==> src/rtl/jump_control_sequencer.sv <==
// Hardwired fetch/execute control for the jr/jal/nop/halt opcode class.
// Adds memory-ready wait with timeout, retired counter and sticky halt/fault.
module jump_control_sequencer #(
  parameter int DATA_WIDTH   = 32,
  parameter int OPCODE_WIDTH = 5,
  parameter logic [OPCODE_WIDTH-1:0] OP_JR   = 5'b10100,
  parameter logic [OPCODE_WIDTH-1:0] OP_JAL  = 5'b10011,
  parameter logic [OPCODE_WIDTH-1:0] OP_NOP  = 5'b11010,
  parameter logic [OPCODE_WIDTH-1:0] OP_HALT = 5'b11011,
  parameter int WAIT_MAX     = 4,
  parameter int CNT_WIDTH    = 16
) (
  input  logic                  Clock,
  input  logic                  Clear,
  input  logic                  Run,
  input  logic [DATA_WIDTH-1:0] IR,
  input  logic                  Mem_ready,
  output logic                  PCout,
  output logic                  MAR_enable,
  output logic                  IncPC,
  output logic                  ZLowIn,
  output logic                  ZLowout,
  output logic                  PC_enable,
  output logic                  MDR_read,
  output logic                  MDR_enable,
  output logic                  MDRout,
  output logic                  IR_enable,
  output logic                  Gra,
  output logic                  Grb,
  output logic                  R_in,
  output logic                  R_out,
  output logic                  Busy,
  output logic                  Halted,
  output logic                  Fault,
  output logic [CNT_WIDTH-1:0]  Retired
);

  localparam int WW = $clog2(WAIT_MAX + 1);
  localparam logic [WW-1:0] WLAST = WW'(WAIT_MAX - 1);

  typedef enum logic [2:0] {
    S_IDLE,
    S_T0,
    S_T1,
    S_T2,
    S_T3,
    S_T4,
    S_HALT,
    S_FAULT
  } state_t;

  state_t                  state;
  logic [WW-1:0]           wait_cnt;
  logic [CNT_WIDTH-1:0]    retired;
  logic [OPCODE_WIDTH-1:0] opcode;
  logic                    is_jr;
  logic                    is_jal;
  logic                    is_nop;
  logic                    is_halt;
  logic                    instr_end;
  logic                    unused_ir;

  assign opcode  = IR[DATA_WIDTH-1 -: OPCODE_WIDTH];
  assign is_jr   = (opcode == OP_JR);
  assign is_jal  = (opcode == OP_JAL);
  assign is_nop  = (opcode == OP_NOP);
  assign is_halt = (opcode == OP_HALT);

  // Operand fields are routed by the datapath's own select logic.
  assign unused_ir = ^IR[DATA_WIDTH-OPCODE_WIDTH-1:0];

  assign instr_end = ((state == S_T3) && (is_jr || is_nop))
                   || (state == S_T4);

  always_ff @(posedge Clock or negedge Clear) begin
    if (!Clear) begin
      state    <= S_IDLE;
      wait_cnt <= '0;
      retired  <= '0;
    end else begin
      if (instr_end && !(&retired))
        retired <= retired + CNT_WIDTH'(1);
      unique case (state)
        S_IDLE: begin
          if (Run)
            state <= S_T0;
        end
        S_T0: begin
          wait_cnt <= '0;
          state    <= S_T1;
        end
        S_T1: begin
          if (Mem_ready)
            state <= S_T2;
          else if (wait_cnt == WLAST)
            state <= S_FAULT;
          else
            wait_cnt <= wait_cnt + WW'(1);
        end
        S_T2: state <= S_T3;
        S_T3: begin
          unique case (1'b1)
            is_jr, is_nop: state <= Run ? S_T0 : S_IDLE;
            is_jal:        state <= S_T4;
            is_halt:       state <= S_HALT;
            default:       state <= S_FAULT;
          endcase
        end
        S_T4: state <= Run ? S_T0 : S_IDLE;
        S_HALT:  state <= S_HALT;
        S_FAULT: state <= S_FAULT;
        default: state <= S_FAULT;
      endcase
    end
  end

  assign Retired = retired;

  always_comb begin
    PCout      = 1'b0;
    MAR_enable = 1'b0;
    IncPC      = 1'b0;
    ZLowIn     = 1'b0;
    ZLowout    = 1'b0;
    PC_enable  = 1'b0;
    MDR_read   = 1'b0;
    MDR_enable = 1'b0;
    MDRout     = 1'b0;
    IR_enable  = 1'b0;
    Gra        = 1'b0;
    Grb        = 1'b0;
    R_in       = 1'b0;
    R_out      = 1'b0;
    unique case (state)
      S_T0: begin
        PCout      = 1'b1;
        MAR_enable = 1'b1;
        IncPC      = 1'b1;
        ZLowIn     = 1'b1;
      end
      S_T1: begin
        MDR_read   = 1'b1;
        MDR_enable = 1'b1;
        ZLowout    = Mem_ready;
        PC_enable  = Mem_ready;
      end
      S_T2: begin
        MDRout    = 1'b1;
        IR_enable = 1'b1;
      end
      S_T3: begin
        unique case (1'b1)
          is_jr: begin
            Gra       = 1'b1;
            R_out     = 1'b1;
            PC_enable = 1'b1;
          end
          is_jal: begin
            PCout = 1'b1;
            Grb   = 1'b1;
            R_in  = 1'b1;
          end
          default: ;
        endcase
      end
      S_T4: begin
        Gra       = 1'b1;
        R_out     = 1'b1;
        PC_enable = 1'b1;
      end
      default: ;
    endcase
  end

  assign Busy   = !(state inside {S_IDLE, S_HALT, S_FAULT});
  assign Halted = (state == S_HALT);
  assign Fault  = (state == S_FAULT);

endmodule

==> config.mk <==
export PLATFORM = ihp-sg13g2
export DESIGN_NAME = jump_control_sequencer
export DESIGN_NICKNAME = d
export VERILOG_FILES = /design/src/rtl/jump_control_sequencer.sv
export SDC_FILE = /design/constraint.sdc
export NUM_CORES = 1
export LEC_CHECK = 0
export BUFFER_PORTS_ARGS = -buffer_cell sg13g2_buf_4
export CAP_MARGIN = 15
export CORE_MARGIN = 24
export CORE_UTILIZATION = 25
export CTS_BUF_LIST = sg13g2_buf_4 sg13g2_buf_8
export DETAILED_ROUTE_END_ITERATION = 8
export PLACE_DENSITY = 0.55
export SYNTH_ARGS = -nofsm -noshare
export SYNTH_HDL_FRONTEND = slang
export SYNTH_SLANG_ARGS = --single-unit
==> constraint.sdc <==
create_clock -name Clock -period 2.85 [get_ports Clock]
set_clock_uncertainty 0.05 [all_clocks]
set_input_delay 0.285 -clock Clock [delete_from_list [all_inputs] [get_ports Clock]]
set_output_delay 0.285 -clock Clock [all_outputs]
set_load 0.02 [all_outputs]
==> results.toml, run 1 <==
[layout]
num-nets-final = 228
n_antenna_cell = 0
stdcell_count = 192
layout-drive-gt1-share_pct = 25.52
syn2layout_area_growth_pct = 25.23

[route]
dr.pass1.iters = 4
via_per_inst = 5.630
postRouteAntennaNets = 0
wl_metal2_microns = 2224
totalWireLength_microns = 4446
drc = 0
wl_metal3_microns = 2219
wl_per_cell_microns = 23.16
num_vias = 1081
first_iter_violations = 37
wl_metal4_microns = 2

[floorplan]
initial_core_util_pct = 25.90
ios = 69
num_rows = 25
die-width_microns = 145.4
core_sq_um = 9163
dieArea_sq_um = 21150
taps = 0
die_h_microns = 145.4

[sta]
finalCritPeriodShare_pct = 59.62
clock.fmax_mhz = 588.6
final.setup.tns_ns = 0
hold_viol_final = 0
rsz0062_at_grt = "false"
setup_viol = 0
drv_fanout = 0
slew_violations = 0
worst_pin_slew_ns = 0.3569
fin_crit_ns = 1.699
relSlewSlack_pct = 85.77

[yosys]
yosysWarnings = 1
syn_area_sq_um = 2373
yosysUniqueCellTypes = 26
syn_inst = 146
ys_ff_latch = 22
synth_nets = 182
synth_seq_area_share_pct = 45.41
yosys_most_used_dff = "dfrbpq_1"
syn_area_per_cell_sq_um = 16.26

[pwr]
p_int_mw = 0.5822
power_switching_mw = 0.1483
clkPwrFrac_pct = 18.2
power_leakage_nw = 401.9
peakVddDrop_uv = 1293
power.density_nw_per_um2 = 245.9
combPwrFrac_pct = 17.2
power_frac_seq_pct = 64.6
swShare_pct = 20.29

[run]
max-cap-violations = 0

[worst_setup_path]
cp-start-kind = "register"
arrival_ns = 1.36
worstRegToRegCells = 6
r2r_start = "state[1]"
r2r-end = "wait_cnt[1]"
regToRegSetupSlack_ns = 1.45
crit_required_ns = 2.52
path_max_fanout = 8
cp-end-kind = "output pin"
path_class = "reg2out"

[clocking]
cts.path.max_buffers = 2
cts_tree = "done"
cts_sinks = 22
holdBufCountCts = 0
cts_setup_buffers = 0
clkTransAtPathRegs_ns = 0.04
cts_max_level = 2
cts_root_buf = "buf_4"
clk_latency_ns = 0.19
cts-buffers-inserted = 5
cts-resized-gates = 0

[global_route]
overflow = 0
grtUsageTotal_pct = 3.025
grt_pass1_vias = 1171
grt_max_degree = 9
antenna_found_initial = 0
grt_pass1_wl_microns = 7401

[place]
gp_congestion = 0.5309
placedCellCount = 185
numPortBuffers = 41
hpwl_microns = 3660

[min_path]
hold_path_class = "in2async"

[status]
status = "complete, no violations"
## layer usage
metal   share of wire, %  GRT usage, %  vias up
Metal1                 -             -      606
Metal2                50         6.873      473
Metal3                50         5.375        2
Metal4             0.045             0        0
Metal5                 0             0        -
## sequential cells by signal, summed over array words and instances (netlist names)
name	count
wait_cnt	3
Retired	16
state	3
## power groups by stage
| stage | Clock [mW] | Sequential, mW | Combinational, mW |
|---|---|---|---|
| floorplan | 0 | 0.483 | 0.0683 |
| global placement | 0 | 0.478 | 0.130 |
| detailed placement | 0 | 0.478 | 0.130 |
| CTS | 0.137 | 0.472 | 0.130 |
| global route | 0.149 | 0.475 | 0.139 |
| finish | 0.133 | 0.472 | 0.126 |
## cells by family (layout without fill, tap and decap cells)
family | count (synthesis) | after routing | share of synthesized area [%]
flip-flops | 22 | 22 | 45.41
AO/OA/AOI/OAI | 23 | 23 | 9.936
multiplexers | 5 | 5 | 3.823
AND/OR/NAND/NOR | 68 | 68 | 26.99
XOR/XNOR | 10 | 10 | 6.116
buffers and inverters | 18 | 64 | 7.722
## synth_stat cells, drive strengths merged (2+ instances only)
cell type	count	share of area (%)
a22oi	2	0.91
o21ai	10	3.8
xnor2	9	5.5
nand2b	4	1.5
nand3b	2	1.1
or2	4	1.5
inv	7	1.6
a21o	5	2.7
and4	5	3.3
nand2	11	3.4
mux2	5	3.8
nand4	5	2.3
dfrbpq	22	45
and2	10	3.8
a21oi	5	1.9
nor2	8	2.4
nand3	8	3.1
nor2b	4	1.5
and3	2	1.1
buf	11	6.1
nor3	4	1.5
## cells in the final DEF, fill, tap and decap left out, drive strengths merged
cell and instances:
or2 4, nand2 11, and4 5, nor2 8, nand2b 4, nor3 4, and2 10, nor4 1
xnor2 9, buf 55, a21oi 5, a22oi 2, nor2b 4, a21o 5, nand4 5, o21ai 10
inv 9, nand3 8, a221oi 1, mux2 5, dfrbpq 22, xor2 1, nand3b 2, and3 2
## how the worst max path moves through the flow
stage	start	end
floorplan	IR[28]	PCout
global placement	IR[30]	Retired[2]
detailed placement	IR[30]	Retired[2]
CTS	state[1]	PC_enable
global route	state[1]	PC_enable
finish	state[1]	PC_enable
## final cells by class
cell class	instances	area (sq um)
fill	621	6191
multi-input combinational	106	1112
sequential	22	1078
timing repair buffer	50	660.4
clock buffer	5	72.58
inverter	7	38.10
clock inverter	2	10.89
## critical path, stage by stage (launching register included)
cell and delay, ns:
dfrbpq_1 0.22, buf_1 0.18, inv_1 0.10, nor3_1 0.32, and2_1 0.18, or2_1 0.08
buf_4 0.10
## through the flow
step                cell area [sq um]  utilization [%]  hold WS [ns]  setup slack, ns  power [mW]
finish                           2972            32.44        0.2184            1.151      0.7309
detailed placement               2889            31.52        0.2305            1.244      0.6075
CTS                              2972            32.44        0.2153            1.133      0.7392
global route                     2972            32.44        0.2067            1.016      0.7632
floorplan                        2373                -        0.2133            1.449      0.5515
global placement                 2889            31.52        0.2306            1.228      0.6079
Note: power is estimated with default switching activity, not from simulation.
==> run 2, diff against run 1 <==
==> constraint.sdc (replaced) <==
create_clock -name Clock -period 1.67 [get_ports Clock]
set_clock_uncertainty 0.05 [all_clocks]
set_input_delay 0.167 -clock Clock [delete_from_list [all_inputs] [get_ports Clock]]
set_output_delay 0.167 -clock Clock [all_outputs]
set_load 0.02 [all_outputs]
==> run 2 against run 1 <==
  * Largest power group unchanged
  * Non-clock buffer count decreased by 1
  * Flip-flop and latch count did not move
  * Utilization fell by 0.079 points
  * Sequential power is 72% higher
  * Cell count is 0.52% lower
  * First-iteration DRC count up 73%
  * Design area fell by 0.24%
  * Combinational power up 64%
  * Sequential share of layout area rose by 0.089 points
==> results.toml, run 2 (same netlist as run 1, synthesis figures left out) <==
[layout]
layout_commonest_cell = "buf_4"
n_antenna_cell = 0
layout-drive-gt1-share_pct = 25.65
largest_reg_flops = 16
fillCellCount = 639
most-common-layout-cells = "46 x buf_4, 22 x dfrbpq_1, 11 x nand2_1, 10 x and2_1, 10 x o21ai_1"
stdcell_count = 191
num-nets-final = 227
regArea_sq_um = 1078
syn2layout_area_growth_pct = 24.92
multi_input_area_sq_um = 1112

[worst_setup_path]
path_class = "reg2out"
critPathBufInv = 2
cp_top_family = "simple AND/OR/NAND/NOR gates"
cp-end-kind = "output pin"
path_max_fanout = 6
crit_chain = "buf_1 > nor3_1 > and2_1 > or2_1 > buf_4"
crit_path_top_delay_cell = "nor3_1"
cp_slowest_stage_delay_ns = 0.31
arrival_ns = 1.21
crit_required_ns = 1.45
cp-start-kind = "register"

[pwr]
power_frac_seq_pct = 65.3
swShare_pct = 20.31
power_switching_mw = 0.2532
power_leakage_nw = 398.7
power.density_nw_per_um2 = 420.6
total_power_mw = 1.247
combPwrFrac_pct = 16.6
p_int_mw = 0.9933
peakVddDrop_uv = 1701
clkPwrFrac_pct = 18.1

[floorplan]
dieArea_sq_um = 21150
core_sq_um = 9163
num_rows = 25
ios = 69
die_h_microns = 145.4
taps = 0
initial_core_util_pct = 25.90
die-width_microns = 145.4

[sta]
setup_viol = 0
relSlewSlack_pct = 85.92
finalCritPeriodShare_pct = 85.19
finalWorstSetupSlack_ns = 0.2474
fin_crit_ns = 1.423
slew_violations = 0
rsz0062_at_grt = "false"
final.setup.tns_ns = 0
clock.fmax_mhz = 702.9
hold_viol_final = 0
drv_fanout = 0
worst_pin_slew_ns = 0.3530

[global_route]
antenna_found_initial = 0
overflow = 0
grtUsageTotal_pct = 3.068
grt_pass1_vias = 1183
grt_pass1_wl_microns = 7452
grt_max_degree = 9

[place]
placedCellCount = 184
dp_slack_ns = 0.3116
hpwl_microns = 3768
gp_congestion = 0.5400
numPortBuffers = 41

[route]
dr.pass1.iters = 4
via_per_inst = 5.592
wl_metal2_microns = 2178
wl_metal4_microns = 18
totalWireLength_microns = 4551
num_vias = 1068
top_layer = "Metal4"
wl_per_cell_microns = 23.83
wl_metal3_microns = 2355
postRouteAntennaNets = 0
first_iter_violations = 64
drc = 0

[run]
max-cap-violations = 0

[min_path]
hold_path_class = "in2async"

[clocking]
cts_sinks = 22
cts_root_buf = "buf_4"
cts_setup_buffers = 0
cts.path.max_buffers = 2
cts_tree = "done"
clkTransAtPathRegs_ns = 0.04
cts-resized-gates = 0
cts_max_level = 2
cts-buffers-inserted = 5
clk_latency_ns = 0.19
holdBufCountCts = 0

[status]
status = "complete, no violations"
==> run 2: metal layers <==
| layer | track usage [%] | vias to the layer above |
|---|---|---|
| Metal3 | 5.769 | 6 |
| Metal1 | - | 605 |
| Metal2 | 6.551 | 457 |
| Metal5 | 0 | - |
| Metal4 | 0 | 0 |
==> run 2: worst register-to-register path, delay by kind of cell (launching register included) <==
kind,cells,stage delay (ns)
AO/OA/AOI/OAI,2,0.25
buffers and inverters,2,0.32
flip-flops,1,0.24
AND/OR/NAND/NOR,2,0.32
==> run 2: final timing paths <==
path | startpoint | end | slack, ns | cells after the start
max | state[0] | PC_enable | 0.25 | 5
min | Clear | Retired[12] | 0.15 | 1
max reg2reg | state[0] | wait_cnt[1] | 0.35 | 6
min reg2reg | wait_cnt[2] | wait_cnt[2] | 0.24 | 1
max in group asynchronous | Clear | wait_cnt[0] | 1.13 | 2
min in group Clock | Run | state[0] | 0.15 | 3
==> run 2: cell type report <==
cell class / instances / area share, %
Clock buffer: 5 / 2.448
Clock inverter: 2 / 0.3672
Inverter: 7 / 1.285
Multi-Input combinational cell: 106 / 37.52
Sequential cell: 22 / 36.35
Timing Repair Buffer: 49 / 22.03
==> run 2: power by group through the flow <==
stage               clock network [mW]  logic [mW]  registers (mW)
finish                           0.226       0.207           0.814
global route                     0.258       0.229           0.819
CTS                              0.234       0.213           0.813
detailed placement                   0       0.213           0.822
global placement                     0       0.214           0.821
floorplan                            0       0.117           0.825
==> run 2: stage by stage <==
step / util (%) / cell area (sq um) / hold slack [ns]
floorplan: - / 2373 / 0.2133
global placement: 31.45 / 2881 / 0.2323
detailed placement: 31.45 / 2881 / 0.2311
CTS: 32.36 / 2965 / 0.1450
global route: 32.36 / 2965 / 0.1364
finish: 32.36 / 2965 / 0.1469
